<file path="src/rtl/alu_seq_driver_if.sv">
// rtl/alu_seq_driver_if.sv - request, ALU and response signal bundle for alu_seq_driver
interface alu_seq_driver_if;
    logic        req_valid;
    logic        req_ready;
    logic        req_op;
    logic        req_wide;
    logic [63:0] req_a;
    logic [63:0] req_b;
    logic        req_cin;
    logic [31:0] alu_a;
    logic [31:0] alu_b;
    logic        alu_op;
    logic        alu_cin;
    logic [31:0] alu_out;
    logic        alu_cout;
    logic        alu_eq;
    logic        rsp_valid;
    logic        rsp_ready;
    logic [63:0] rsp_result;
    logic        rsp_cout;
    logic        rsp_eq;

    modport slave (
        input  req_valid, req_op, req_wide, req_a, req_b, req_cin,
        input  alu_out, alu_cout, alu_eq, rsp_ready,
        output req_ready, alu_a, alu_b, alu_op, alu_cin,
        output rsp_valid, rsp_result, rsp_cout, rsp_eq
    );

    modport master (
        output req_valid, req_op, req_wide, req_a, req_b, req_cin,
        output alu_out, alu_cout, alu_eq, rsp_ready,
        input  req_ready, alu_a, alu_b, alu_op, alu_cin,
        input  rsp_valid, rsp_result, rsp_cout, rsp_eq
    );
endinterface

</file>
<file path="src/rtl/alu_seq_driver.sv">
// rtl/alu_seq_driver.sv - sequences 32/64-bit add/NOR requests over a 32-bit ALU in one or two passes
module alu_seq_driver (
    input  logic               clk,
    input  logic               reset,
    alu_seq_driver_if.slave    bus
);
    typedef enum logic [1:0] {IDLE, LO, HI, RESP} state_t;

    state_t      state, state_nxt;
    logic [63:0] a_q, b_q, result_q;
    logic        op_q, wide_q, cin_q;
    logic        carry_lo, eq_lo;
    logic        cout_q, eq_q;

    logic        req_ready;
    logic        rsp_valid;
    logic [31:0] alu_a, alu_b;
    logic        alu_op, alu_cin;

    always_ff @(posedge clk) begin
        if (reset) state <= IDLE;
        else       state <= state_nxt;
    end

    always_comb begin
        state_nxt = state;
        req_ready = 1'b0;
        rsp_valid = 1'b0;
        alu_a     = '0;
        alu_b     = '0;
        alu_op    = 1'b0;
        alu_cin   = 1'b0;
        case (state)
            IDLE: begin
                req_ready = 1'b1;
                if (bus.req_valid) state_nxt = LO;
            end
            LO: begin
                alu_a     = a_q[31:0];
                alu_b     = b_q[31:0];
                alu_op    = op_q;
                alu_cin   = op_q ? 1'b0 : cin_q;
                state_nxt = wide_q ? HI : RESP;
            end
            HI: begin
                // Carry of the low pass chains into the high pass for add
                alu_a     = a_q[63:32];
                alu_b     = b_q[63:32];
                alu_op    = op_q;
                alu_cin   = op_q ? 1'b0 : carry_lo;
                state_nxt = RESP;
            end
            RESP: begin
                rsp_valid = 1'b1;
                if (bus.rsp_ready) state_nxt = IDLE;
            end
            default: state_nxt = IDLE;
        endcase
    end

    always_ff @(posedge clk) begin
        if (reset) begin
            a_q      <= '0;
            b_q      <= '0;
            op_q     <= 1'b0;
            wide_q   <= 1'b0;
            cin_q    <= 1'b0;
            result_q <= '0;
            carry_lo <= 1'b0;
            eq_lo    <= 1'b0;
            cout_q   <= 1'b0;
            eq_q     <= 1'b0;
        end else begin
            case (state)
                IDLE: begin
                    if (bus.req_valid) begin
                        a_q    <= bus.req_a;
                        b_q    <= bus.req_b;
                        op_q   <= bus.req_op;
                        wide_q <= bus.req_wide;
                        cin_q  <= bus.req_cin;
                    end
                end
                LO: begin
                    result_q[31:0] <= bus.alu_out;
                    carry_lo       <= bus.alu_cout;
                    eq_lo          <= bus.alu_eq;
                    if (!wide_q) begin
                        result_q[63:32] <= '0;
                        cout_q          <= ~op_q & bus.alu_cout;
                        eq_q            <= bus.alu_eq;
                    end
                end
                HI: begin
                    result_q[63:32] <= bus.alu_out;
                    cout_q          <= ~op_q & bus.alu_cout;
                    eq_q            <= eq_lo & bus.alu_eq;
                end
                default: ;
            endcase
        end
    end

    assign bus.req_ready  = req_ready;
    assign bus.rsp_valid  = rsp_valid;
    assign bus.rsp_result = result_q;
    assign bus.rsp_cout   = cout_q;
    assign bus.rsp_eq     = eq_q;
    assign bus.alu_a      = alu_a;
    assign bus.alu_b      = alu_b;
    assign bus.alu_op     = alu_op;
    assign bus.alu_cin    = alu_cin;
endmodule

</file>
<file path="src/flat_wrapper.sv">
// flat-port wrapper written by rule: the top's interface ports become plain ports
module alu_seq_driver_flat 
  (clk, reset, bus_req_valid, bus_req_op, bus_req_wide, bus_req_a, bus_req_b, bus_req_cin, bus_alu_out, bus_alu_cout, bus_alu_eq, bus_rsp_ready, bus_req_ready, bus_alu_a, bus_alu_b, bus_alu_op, bus_alu_cin, bus_rsp_valid, bus_rsp_result, bus_rsp_cout, bus_rsp_eq);
  alu_seq_driver_if bus_i ();
  input  logic clk;
  input  logic reset;
  input wire logic [$bits(bus_i.req_valid)-1:0] bus_req_valid;
  input wire logic [$bits(bus_i.req_op)-1:0] bus_req_op;
  input wire logic [$bits(bus_i.req_wide)-1:0] bus_req_wide;
  input wire logic [$bits(bus_i.req_a)-1:0] bus_req_a;
  input wire logic [$bits(bus_i.req_b)-1:0] bus_req_b;
  input wire logic [$bits(bus_i.req_cin)-1:0] bus_req_cin;
  input wire logic [$bits(bus_i.alu_out)-1:0] bus_alu_out;
  input wire logic [$bits(bus_i.alu_cout)-1:0] bus_alu_cout;
  input wire logic [$bits(bus_i.alu_eq)-1:0] bus_alu_eq;
  input wire logic [$bits(bus_i.rsp_ready)-1:0] bus_rsp_ready;
  output wire logic [$bits(bus_i.req_ready)-1:0] bus_req_ready;
  output wire logic [$bits(bus_i.alu_a)-1:0] bus_alu_a;
  output wire logic [$bits(bus_i.alu_b)-1:0] bus_alu_b;
  output wire logic [$bits(bus_i.alu_op)-1:0] bus_alu_op;
  output wire logic [$bits(bus_i.alu_cin)-1:0] bus_alu_cin;
  output wire logic [$bits(bus_i.rsp_valid)-1:0] bus_rsp_valid;
  output wire logic [$bits(bus_i.rsp_result)-1:0] bus_rsp_result;
  output wire logic [$bits(bus_i.rsp_cout)-1:0] bus_rsp_cout;
  output wire logic [$bits(bus_i.rsp_eq)-1:0] bus_rsp_eq;
  assign bus_i.req_valid = bus_req_valid;
  assign bus_i.req_op = bus_req_op;
  assign bus_i.req_wide = bus_req_wide;
  assign bus_i.req_a = bus_req_a;
  assign bus_i.req_b = bus_req_b;
  assign bus_i.req_cin = bus_req_cin;
  assign bus_i.alu_out = bus_alu_out;
  assign bus_i.alu_cout = bus_alu_cout;
  assign bus_i.alu_eq = bus_alu_eq;
  assign bus_i.rsp_ready = bus_rsp_ready;
  assign bus_req_ready = bus_i.req_ready;
  assign bus_alu_a = bus_i.alu_a;
  assign bus_alu_b = bus_i.alu_b;
  assign bus_alu_op = bus_i.alu_op;
  assign bus_alu_cin = bus_i.alu_cin;
  assign bus_rsp_valid = bus_i.rsp_valid;
  assign bus_rsp_result = bus_i.rsp_result;
  assign bus_rsp_cout = bus_i.rsp_cout;
  assign bus_rsp_eq = bus_i.rsp_eq;
  alu_seq_driver u_core (.clk(clk), .reset(reset), .bus(bus_i));
endmodule
</file>
<file path="config.mk">
export PLATFORM = ihp-sg13g2
export DESIGN_NAME = alu_seq_driver_flat
export DESIGN_NICKNAME = d
export VERILOG_FILES = /design/src/rtl/alu_seq_driver_if.sv /design/src/rtl/alu_seq_driver.sv /design/src/flat_wrapper.sv
export SDC_FILE = /design/constraint.sdc
export NUM_CORES = 1
export LEC_CHECK = 0
export BUFFER_PORTS_ARGS = -buffer_cell sg13g2_buf_2
export CORE_MARGIN = 22
export CORE_UTILIZATION = 45
export DETAILED_ROUTE_END_ITERATION = 16
export GPL_TIMING_DRIVEN = 0
export PLACE_DENSITY = 0.79
export SYNTH_ARGS = -nofsm -noshare
export SYNTH_HDL_FRONTEND = slang
export SYNTH_SLANG_ARGS = --single-unit
</file>
<file path="constraint.sdc">
create_clock -name clk -period 1.7 [get_ports clk]
set_clock_uncertainty 0.15 [all_clocks]
set_input_delay 0.34 -clock clk [delete_from_list [all_inputs] [get_ports clk]]
set_output_delay 0.34 -clock clk [all_outputs]
set_load 0.02 [all_outputs]
</file>
; After elaboration in Yosys (flattened, before gate mapping)
; Cells that the tools add are included.
[totals]
ff_bits = 201
inputBits = 169
output_inout_bits = 134
word_cells = 45
[op_classes]
eq_ne = 6
mux = 18
n_bitwise = 3
reduce_logical = 6
[ops]
columns = operator, count
row1 = $pmux W32 S2, 3
row2 = $mux W32, 1
row3 = $mux W1, 8
row4 = $pmux W2 S4, 1
row5 = $ne A2 B2 Y1 const B, 3
row6 = $pmux W1 S2, 3
row7 = $reduce_and A2 Y1, 3
row8 = $eq A2 B2 Y1 const B, 2
row9 = $mux W2, 2
row10 = $and A1 B1 Y1, 2
row11 = $eq A2 B1 Y1 const B, 1
row12 = $logic_not A2 Y1, 1
row13 = $reduce_bool A2 Y1, 1
row14 = $reduce_or A2 Y1, 1
row15 = $not A1 Y1, 1

; Logic depth before layout (Yosys ltp)
; Gate-level depths: netlist (run 1).
[depth]
depth_word = 4
mapped_depth = 8
depth_no_buf = 4

; Worst setup path after synthesis (run 1)
; OpenSTA, ideal clock, no wires.
[synth_timing]
path_type = reg2out
start = register u_core.state[0]
end = output bus_alu_cin
t_arrival_ns = 0.805
required_ns = 1.210
path_slack_ns = 0.405
stages_incl_launch_ff = 7
path_buffers = 3
path_cell_list = dfrbpq_1 > buf_8 > nor2b_1 > buf_4 > buf_2 > a22oi_1 > nor2_1
[synth_between]
elab_chain_cells = 2
elab_cells_between_ends = 3
cone_classes = eq/ne: 2 / mux: 1
[synth_lines]
columns = element, line_no
row1 = start: declaration, alu_seq_driver.sv:9  ; state_t state, state_nxt;
row2 = start signal: assignment, alu_seq_driver.sv:22  ; else state <= state_nxt;
row3 = $eq A2 B2 Y1 / $eq A2 B1 Y1 (equally long branches), alu_seq_driver.sv:33  ; case (state)
row4 = $pmux W1 S2 (*), alu_seq_driver.sv:33
row5 = end: declaration, flat_wrapper.sv:21  ; output wire logic [$bits(bus_i.alu_cin)-1:0] bus_alu_cin;
; Every way passes the cells marked *; elsewhere a longest branch is shown, timed or not.

; Worst setup path after layout (run 1)
[layout_timing]
start = register u_core.state[0]
end = output bus_alu_a[26]
[layout_between]
elab_chain_cells = 2
elab_cells_between_ends = 3
cone_classes = eq/ne: 2 / mux: 1
[layout_lines]
columns = element, line_no
row1 = $eq A2 B2 Y1 / $eq A2 B1 Y1 (equally long branches), alu_seq_driver.sv:33
row2 = $pmux W32 S2 (*), alu_seq_driver.sv:33
row3 = end: declaration, flat_wrapper.sv:18  ; output wire logic [$bits(bus_i.alu_a)-1:0] bus_alu_a;
; Marked as above.

==> results of run 1 <==
## sequential cells by signal, indices dropped and copies added, names as in the netlist
signal	cells
u_core.b_q	64
u_core.eq_lo	1
u_core.wide_q	1
u_core.op_q	1
u_core.a_q	64
u_core.cin_q	1
u_core.bus.rsp_cout	1
u_core.bus.rsp_result	64
u_core.carry_lo	1
u_core.bus.rsp_eq	1
u_core.state	2
## synthesized netlist by cell type, drive strengths merged
cell type	instances	area share, %
inv	72	2.3
nand2b	34	1.7
a21oi	168	8.5
nor2	2	0.081
o21ai	165	8.3
mux2	2	0.20
nand3	131	6.6
nand2	68	2.7
nand3b	33	2.3
nor2b	4	0.20
a21o	1	0.071
a22oi	65	3.9
and2	1	0.050
nor3	1	0.050
dfrbpq	201	55
buf	116	8.0
a221oi	1	0.081
tiehi	1	0.040
or2	1	0.050
## metrics by stage
stage	cell area, µm²	hold slack (ps)	power [mW]	instances
floorplan	19400	128	8.04	1267
global placement	22200	136	8.63	1567
detailed placement	22900	137	8.80	1676
CTS	25700	39.3	13.2	1725
global route	26100	30.3	13.6	1725
finish	26100	63.2	13.3	1725
## what timing repair did
item / CTS / global route
endpoints found under the setup margin: 158 / 70
setup buffers: 17 / 5
pin swaps: 21 / 32
gates resized for setup: 138 / 46
endpoints found under the hold margin: 0 / 0
## area by class of cell
type                            instances  area share (%)
Clock buffer                           34            5.49
Timing Repair Buffer                  427            18.6
Sequential cell                       201            37.7
Multi-Input combinational cell        677            24.1
Clock inverter                          1          0.0208
Tie cell                              201            5.58
Buffer                                112            6.85
Inverter                               72            1.66
## cells by family (layout without fill, tap and decap cells)
kind of cell / count (synthesis) / in the layout / share of synthesized area [%]
compound gates: 400 / 400 / 20.9
other cells: 1 / 201 / 0.0404
mux: 2 / 2 / 0.202
simple gates: 275 / 275 / 13.8
flops: 201 / 201 / 54.8
buf+inv: 188 / 646 / 10.3
## how the worst max path moves through the flow
stage	end	slack (ps)	cells past startpoint
after global placement	bus_alu_b[6]	130	8
after CTS	bus_alu_cin	-60	9
after detailed placement	bus_alu_a[31]	-480	10
after floorplan	bus_alu_cin	410	6
final	bus_alu_a[26]	-10	8
after global routing	bus_alu_a[26]	-80	8
## routing by layer
layer	up-vias	wire length, µm
Metal5	-	1
Metal4	2	3050
Metal3	353	23400
Metal2	4673	27500
Metal1	5017	-
## where the power goes
part           switching (mW)  total (mW)  internal, mW
sequential              0.126        6.96          6.84
combinational            1.14        2.20          1.05
clock                    1.41        4.09          2.68
## worst max-delay path, delay by kind of cell (launching register included)
family / cells / cell delay (ps)
and+or+nand+nor: 1 / 130
AOI/OAI and AO/OA: 1 / 80
DFF: 1 / 210
buffers and inverters: 6 / 490
==> flow_summary.json, run 1 <==
{
  "yosysWarnings": 1,
  "rsz0062_at_grt": "true",
  "synth_cells": 1067,
  "area_growth_pct": 45.4,
  "p_leak_nw": 1050,
  "antenna_left": 0,
  "hp-class": "in -> reg",
  "dr_total_vias": 10000,
  "clock_latency_ps": 300,
  "crit_start": "u_core.state[0]",
  "dpl.hpwl_um": 42700,
  "layout_setup_ws_ps": -10.9,
  "fin_setup_tns_ps": -11.3,
  "drt-total-wl_um": 54000,
  "pre_cts_ws_ps": -481,
  "antenna_found_initial": 0,
  "outcome": "finished with violations",
  "drt_iter0_markers": 822,
  "dieArea_um2": 59500,
  "holdPathEnd": "u_core.a_q[52]",
  "yosysSeqAreaShare_pct": 54.8,
  "synth_cell_types": 25,
  "drv_cap": 0,
  "worstSetupPathType": "reg -> out",
  "setup_viol": 2,
  "use_metal2_pct": 29.0,
  "final_cell_mix": "buf_2, tiehi, dfrbpq_1",
  "seq_area_um2": 9850,
  "gp_congestion": 0.577,
  "rrSetupSlack_ps": 20,
  "track_usage_pct": 11.5,
  "hold_viol": 0,
  "relSlewSlack_pct": 88.7,
  "min_period_ps": 1710,
  "ctsHoldBuffers": 0,
  "fin_nets": 1892,
  "grt_pass1_vias": 10200,
  "drc": 0,
  "fillers": 1860,
  "timing.final.max_slew_violations": 0,
  "use_metal3_pct": 17.6,
  "core_um2": 39200,
  "postLayoutCoreUtil_pct": 66.6,
  "critical_path.max_fanout": 8,
  "finalCritPeriodShare_pct": 101,
  "post_drt_wl_per_cell_um": 31.3,
  "grt_overflow": 0,
  "crit_top_cell": "buf_8",
  "synth_seq_cells": 201,
  "peakVddDrop_mv": 32.3,
  "cts_buffer_depth": 3,
  "r2r_start": "u_core.state[1]",
  "grt_busiest_layer": "Metal2",
  "die_w_um": 244,
  "critPathSlowestCell": "dfrbpq_2",
  "layout_commonest_cell": "buf_2",
  "tightestPinTransition_ps": 283,
  "cts_sinks": 201,
  "worstHoldStart": "bus_req_a[52]",
  "tritoncts": "built",
  "fanout_violations": 0,
  "clkTransAtPathRegs_ps": 30,
  "max_stage_delay_ps": 210,
  "grt_pass1_wl_um": 77000,
  "insertedDiodeCount": 0,
  "nWellTaps": 0,
  "cts_made_buffers": 31,
  "via_per_inst": 5.82,
  "root_buffer": "buf_8",
  "rows": 52,
  "r2r_cells": 10,
  "violations": "negative setup slack",
  "dieHeight_um": 244,
  "cp.required_ps": 1210,
  "power.density_nw_per_um2": 507,
  "worstPathCellList": "nor2b_2 -> buf_8 -> buf_16 -> buf_8 -> buf_8 -> a22oi_1 -> inv_1 -> buf_8",
  "ios": 303,
  "cp-end-kind": "output pin",
  "cp-start-kind": "flip-flop",
  "dr.pass1.iters": 5,
  "arrival_ps": 1220,
  "multiInputGateArea_um2": 6290,
  "r2r_end": "u_core.b_q[26]",
  "max_freq_mhz": 584,
  "synth_area_um2": 18000,
  "drive_gt1_share_pct": 26.8,
  "port_buffers": 300,
  "grtUsagemetal4_pct": 0.884,
  "initial_core_util_pct": 45.8,
  "syn_area_per_cell_um2": 16.8,
  "whs_path_depth": 3,
  "grt_start_max_net_pins": 9,
  "htree_levels": 2
}
No activity file was read; power rests on OpenSTA's default activity.
==> inputs of run 2 (changes only) <==
--- a/config.mk
+++ b/config.mk
@@ -6,11 +6,12 @@
 export NUM_CORES = 1
 export LEC_CHECK = 0
 export BUFFER_PORTS_ARGS = -buffer_cell sg13g2_buf_2
+export CORE_ASPECT_RATIO = 0.6
 export CORE_MARGIN = 22
-export CORE_UTILIZATION = 45
+export CORE_UTILIZATION = 35
 export DETAILED_ROUTE_END_ITERATION = 16
 export GPL_TIMING_DRIVEN = 0
-export PLACE_DENSITY = 0.79
+export PLACE_DENSITY = 0.65
 export SYNTH_ARGS = -nofsm -noshare
 export SYNTH_HDL_FRONTEND = slang
 export SYNTH_SLANG_ARGS = --single-unit
==> run 2 against run 1 <==
  * The run now ends clean
  * Design area increased by 0.74%
  * Via count decreased by 4.9%
  * Count of clock-buffer cells in the layout unchanged
  * Critical path type unchanged
  * Critical path depth unchanged
  * Core utilization decreased by 15 points
  * Non-clock buffer count increased by 2
  * Sequential cell count unchanged
  * Fmax increased by 1.6%
  * Cell count increased by 0.12%
  * Clock power increased by 8.3%
  * First-iteration DRC count decreased by 57%
  * Routed wire length increased by 6.1%
  * Largest cell class unchanged
==> flow_summary.json, run 2 (synthesized netlist as in run 1, its figures left out) <==
{
  "outcome": "complete, no violations",
  "layout_setup_ws_ps": 16.6,
  "ios": 303,
  "stdcell_area_um2": 26300,
  "tightestPinTransition_ps": 341,
  "nWellTaps": 0,
  "max_freq_mhz": 594,
  "dr_total_vias": 9555,
  "hp-class": "in -> reg",
  "hold_viol": 0,
  "drv_cap": 0,
  "fin_setup_tns_ps": 0,
  "fin_nets": 1894,
  "clock_latency_ps": 250,
  "drt-total-wl_um": 57200,
  "cts_sinks": 201,
  "root_buffer": "buf_16",
  "critical_path.max_fanout": 8,
  "layout_commonest_cell": "buf_2",
  "antenna_left": 0,
  "area_growth_pct": 46.4,
  "seq_area_um2": 9850,
  "drt_iter0_markers": 355,
  "fillers": 2918,
  "port_buffers": 300,
  "dieArea_um2": 73900,
  "power.density_nw_per_um2": 518,
  "fanout_violations": 0,
  "grt_start_max_net_pins": 9,
  "cp-start-kind": "flip-flop",
  "rows": 46,
  "grt_pass1_vias": 10500,
  "core_um2": 50800,
  "pre_cts_ws_ps": -455,
  "grt_pass1_wl_um": 82800,
  "initial_core_util_pct": 35.4,
  "antenna_found_initial": 0,
  "relSlewSlack_pct": 86.4,
  "drive_gt1_share_pct": 26.8,
  "dieHeight_um": 220,
  "cp.required_ps": 1210,
  "clkTransAtPathRegs_ps": 30,
  "p_leak_nw": 1740,
  "cp-end-kind": "output pin",
  "arrival_ps": 1190,
  "timing.final.max_slew_violations": 0,
  "multiInputGateArea_um2": 6290,
  "peakVddDrop_mv": 14.1,
  "min_period_ps": 1680,
  "cts_made_buffers": 31,
  "worstSetupPathType": "reg -> out",
  "finalCritPeriodShare_pct": 99.0,
  "insertedDiodeCount": 0,
  "die_w_um": 337,
  "placed_area_um2": 22900,
  "setup_viol": 0,
  "dr.pass1.iters": 6,
  "whs_path_depth": 3,
  "drc": 0,
  "track_usage_pct": 9.94,
  "gp_congestion": 0.581,
  "tritoncts": "built",
  "r2r_cells": 8,
  "post_drt_wl_per_cell_um": 33.1,
  "cts_buffer_depth": 3,
  "htree_levels": 2,
  "rsz0062_at_grt": "true",
  "final_cell_mix": "buf_2, tiehi, dfrbpq_1",
  "postLayoutCoreUtil_pct": 51.8,
  "via_per_inst": 5.53,
  "dpl.hpwl_um": 47300,
  "grt_overflow": 0
}
-- run 2: critical path: stages (launching register included) --
cell and delay [ps]:
dfrbpq_2 210, nor2b_2 100, buf_8 90, buf_16 90, buf_8 80, buf_8 80
a22oi_1 120, inv_1 80, buf_8 90
-- run 2: metal layers --
layer / track usage, % / vias to the layer above / routed length [µm]
Metal1: - / 5014 / -
Metal2: 21.8 / 4430 / 28200
Metal3: 18.2 / 107 / 28400
Metal4: 0 / 4 / 600
Metal5: 0 / - / 35
-- run 2: cell type report --
type	count	share of cell area [%]
Tie cell	201	5.54
Multi-Input combinational cell	677	23.9
Clock inverter	1	0.0207
Timing Repair Buffer	428	18.8
Buffer	113	6.81
Clock buffer	34	5.86
Sequential cell	201	37.4
Inverter	72	1.66
-- run 2: final timing paths --
path / slack (ps) / endpoint / start
worst max register to register: 100 / u_core.b_q[18] / u_core.state[1]
worst min-delay path: 110 / u_core.a_q[56] / bus_req_a[56]
worst max-delay path: 20 / bus_alu_b[5] / u_core.state[1]
worst min register to register: 150 / u_core.bus.rsp_result[13] / u_core.bus.rsp_result[13]
-- run 2: where the power goes --
part           internal (mW)  total [mW]  switching, mW
clock network           2.91        4.43           1.52
logic                   1.06        2.23           1.17
registers               6.84        6.97          0.128
total                   10.8        13.6           2.82
-- run 2: what timing repair did --
item | in CTS | in global routing
setup buffers | 17 | 4
pin swaps | 30 | 25
hold buffers | 0 | 0
gates resized for setup | 153 | 30
endpoints found under the setup margin | 158 | 77
-- run 2: per-stage QoR --
stage,total power [mW],std cells,hold slack (ps)
after floorplan,8.04,1267,128
final,13.6,1727,111
after global placement,8.69,1567,136
after CTS,13.6,1727,69.8
after global routing,14.0,1727,77.7
after detailed placement,8.87,1676,141
==> inputs of run 3 (changes only) <==
--- a/config.mk
+++ b/config.mk
@@ -11,6 +11,7 @@
 export CORE_UTILIZATION = 35
 export DETAILED_ROUTE_END_ITERATION = 16
 export GPL_TIMING_DRIVEN = 0
+export HOLD_SLACK_MARGIN = 0.12
 export PLACE_DENSITY = 0.65
 export SYNTH_ARGS = -nofsm -noshare
 export SYNTH_HDL_FRONTEND = slang
==> run 3 against run 2 <==
  * Sequential share of layout area shrank 3.3 points
  * Worst setup slack lost 3.6 ps
  * Design area grew 9.7%
  * Die area is the same
  * Register-to-register slack is essentially flat
  * Global-route usage grew 0.57 points
  * Via count grew 8.8%
  * Hold slack gained 36 ps
  * Routed wire length grew 5.9%
  * Cell count grew 9.3%
  * Sequential cell count is the same
  * Sequential power is essentially flat
  * Largest cell class unchanged
  * Largest power group unchanged
==> flow_summary.json, run 3 (synthesized netlist as in run 1, its figures left out) <==
{
  "crit_top_cell": "buf_16",
  "tritoncts": "built",
  "worstPathCellList": "nor2b_2 -> buf_16 -> buf_2 -> buf_16 -> a22oi_1 -> inv_2 -> buf_8",
  "drt_iter0_markers": 647,
  "worstHoldStart": "u_core.bus.rsp_result[22]",
  "gp_congestion": 0.581,
  "hold_viol": 0,
  "dpl.hpwl_um": 47300,
  "root_buffer": "buf_16",
  "power.density_nw_per_um2": 480,
  "cts_made_buffers": 31,
  "nWellTaps": 0,
  "max_freq_mhz": 593,
  "p_leak_nw": 1640,
  "dieArea_um2": 73900,
  "via_per_inst": 5.51,
  "placed_area_um2": 22900,
  "critPathSlowestCell": "dfrbpq_2",
  "pre_cts_ws_ps": -455,
  "grt_start_max_net_pins": 9,
  "fillers": 2706,
  "cp-end-kind": "output pin",
  "metal2Wirelength_um": 30300,
  "cp-start-kind": "flip-flop",
  "route.metal3.wl_um": 29000,
  "grt_pass1_wl_um": 88000,
  "area_growth_pct": 60.7,
  "fanout_violations": 0,
  "seq_area_um2": 9850,
  "timing.final.max_slew_violations": 0,
  "initial_core_util_pct": 35.4,
  "critical_path.max_fanout": 8,
  "dr_total_vias": 10400,
  "r2r_start": "u_core.state[1]",
  "dieHeight_um": 220,
  "max_stage_delay_ps": 220,
  "track_usage_pct": 10.5,
  "whs_ps": 147,
  "power_mw": 13.9,
  "ios": 303,
  "worstSetupPathType": "reg -> out",
  "die_w_um": 337,
  "outcome": "complete, no violations",
  "insertedDiodeCount": 0,
  "wl_metal4_um": 1360,
  "drive_gt1_share_pct": 24.6,
  "cts_sinks": 201,
  "hp-class": "reg -> reg",
  "layout_commonest_cell": "buf_2",
  "core_um2": 50800,
  "cp.required_ps": 1210,
  "drv_cap": 0,
  "fin_nets": 2054,
  "grt_overflow": 0,
  "rows": 46,
  "rrSetupSlack_ps": 100,
  "dr.pass1.iters": 4,
  "post_drt_wl_per_cell_um": 32.1,
  "relSlewSlack_pct": 86.0,
  "drc": 0,
  "htree_levels": 2,
  "tightestPinTransition_ps": 352,
  "grt_pass1_vias": 11200,
  "setup_viol": 0,
  "layout_setup_ws_ps": 13.0,
  "finalCritPeriodShare_pct": 99.2,
  "min_period_ps": 1690,
  "clock_latency_ps": 250,
  "final_cell_mix": "buf_2, tiehi, dfrbpq_1",
  "clkTransAtPathRegs_ps": 30,
  "peakVddDrop_mv": 14.2,
  "cts_buffer_depth": 3,
  "antenna_left": 0,
  "crit_start": "u_core.state[0]",
  "rsz0062_at_grt": "true",
  "port_buffers": 300,
  "drt-total-wl_um": 60600,
  "arrival_ps": 1200,
  "multiInputGateArea_um2": 6290,
  "stdcell_area_um2": 28900,
  "antenna_found_initial": 0
}
==> run 3: cell count changes in the layout (fill, tap and decap cells not counted) <==
cell and delta:
buf_16 -2, buf_2 +1, buf_8 +1, dlygate4sd3_1 +160, inv_1 -2, inv_2 +2
==> run 3: cell type report <==
| type | instances | share of cell area (%) |
|---|---|---|
| clock buffers | 34 | 5.34 |
| inverters | 72 | 1.53 |
| plain buffers | 113 | 6.13 |
| repair buffers | 588 | 26.1 |
| multi-input cells | 677 | 21.8 |
| flip-flops and latches | 201 | 34.1 |
| tie cells | 201 | 5.05 |
| clock inverters | 1 | 0.0188 |
==> run 3: through the flow <==
stage               utilization [%]  cells  TNS, ps
floorplan                         -   1267        0
global placement               43.6   1567        0
detailed placement             45.1   1676   -44900
CTS                            56.4   1887    -1090
global route                   56.8   1887    -2000
finish                         56.8   1887        0
==> run 3: timing repair <==
item / 4_1_cts / 5_1_grt
hold buffers: 160 / 0
resized for setup: 153 / 31
pin swaps: 30 / 26
gates cloned: 0 / 0
endpoints found under the hold margin: 192 / 0
setup buffers: 17 / 5
setup endpoints to repair: 158 / 83
==> run 3: power breakdown <==
| part | internal (mW) | switching [mW] |
|---|---|---|
| combinational | 1.25 | 1.22 |
| clock | 2.91 | 1.51 |
| sequential | 6.84 | 0.132 |
| total | 11.0 | 2.86 |
==> run 3: worst paths after layout <==
check	cells past startpoint	end
setup / recovery	7	bus_alu_b[26]
hold / removal	2	u_core.bus.rsp_result[22]
setup reg to reg	8	u_core.a_q[56]
hold reg to reg	2	u_core.bus.rsp_result[22]
==> run 3: critical path: cells and delay by family, from the launching register on <==
| family | cells | cell delay [ps] |
|---|---|---|
| buffers and inverters | 5 | 470 |
| flip-flops | 1 | 220 |
| AND/OR/NAND/NOR | 1 | 170 |
| AO/OA/AOI/OAI | 1 | 90 |
==> run 3: layer usage <==
layer | track usage, % | vias to the layer above | share of wire (%)
Metal4 | 0 | 0 | 2.2
Metal5 | 0 | - | 0
Metal1 | - | 5331 | -
Metal3 | 18.6 | 228 | 48
Metal2 | 24.0 | 4840 | 50
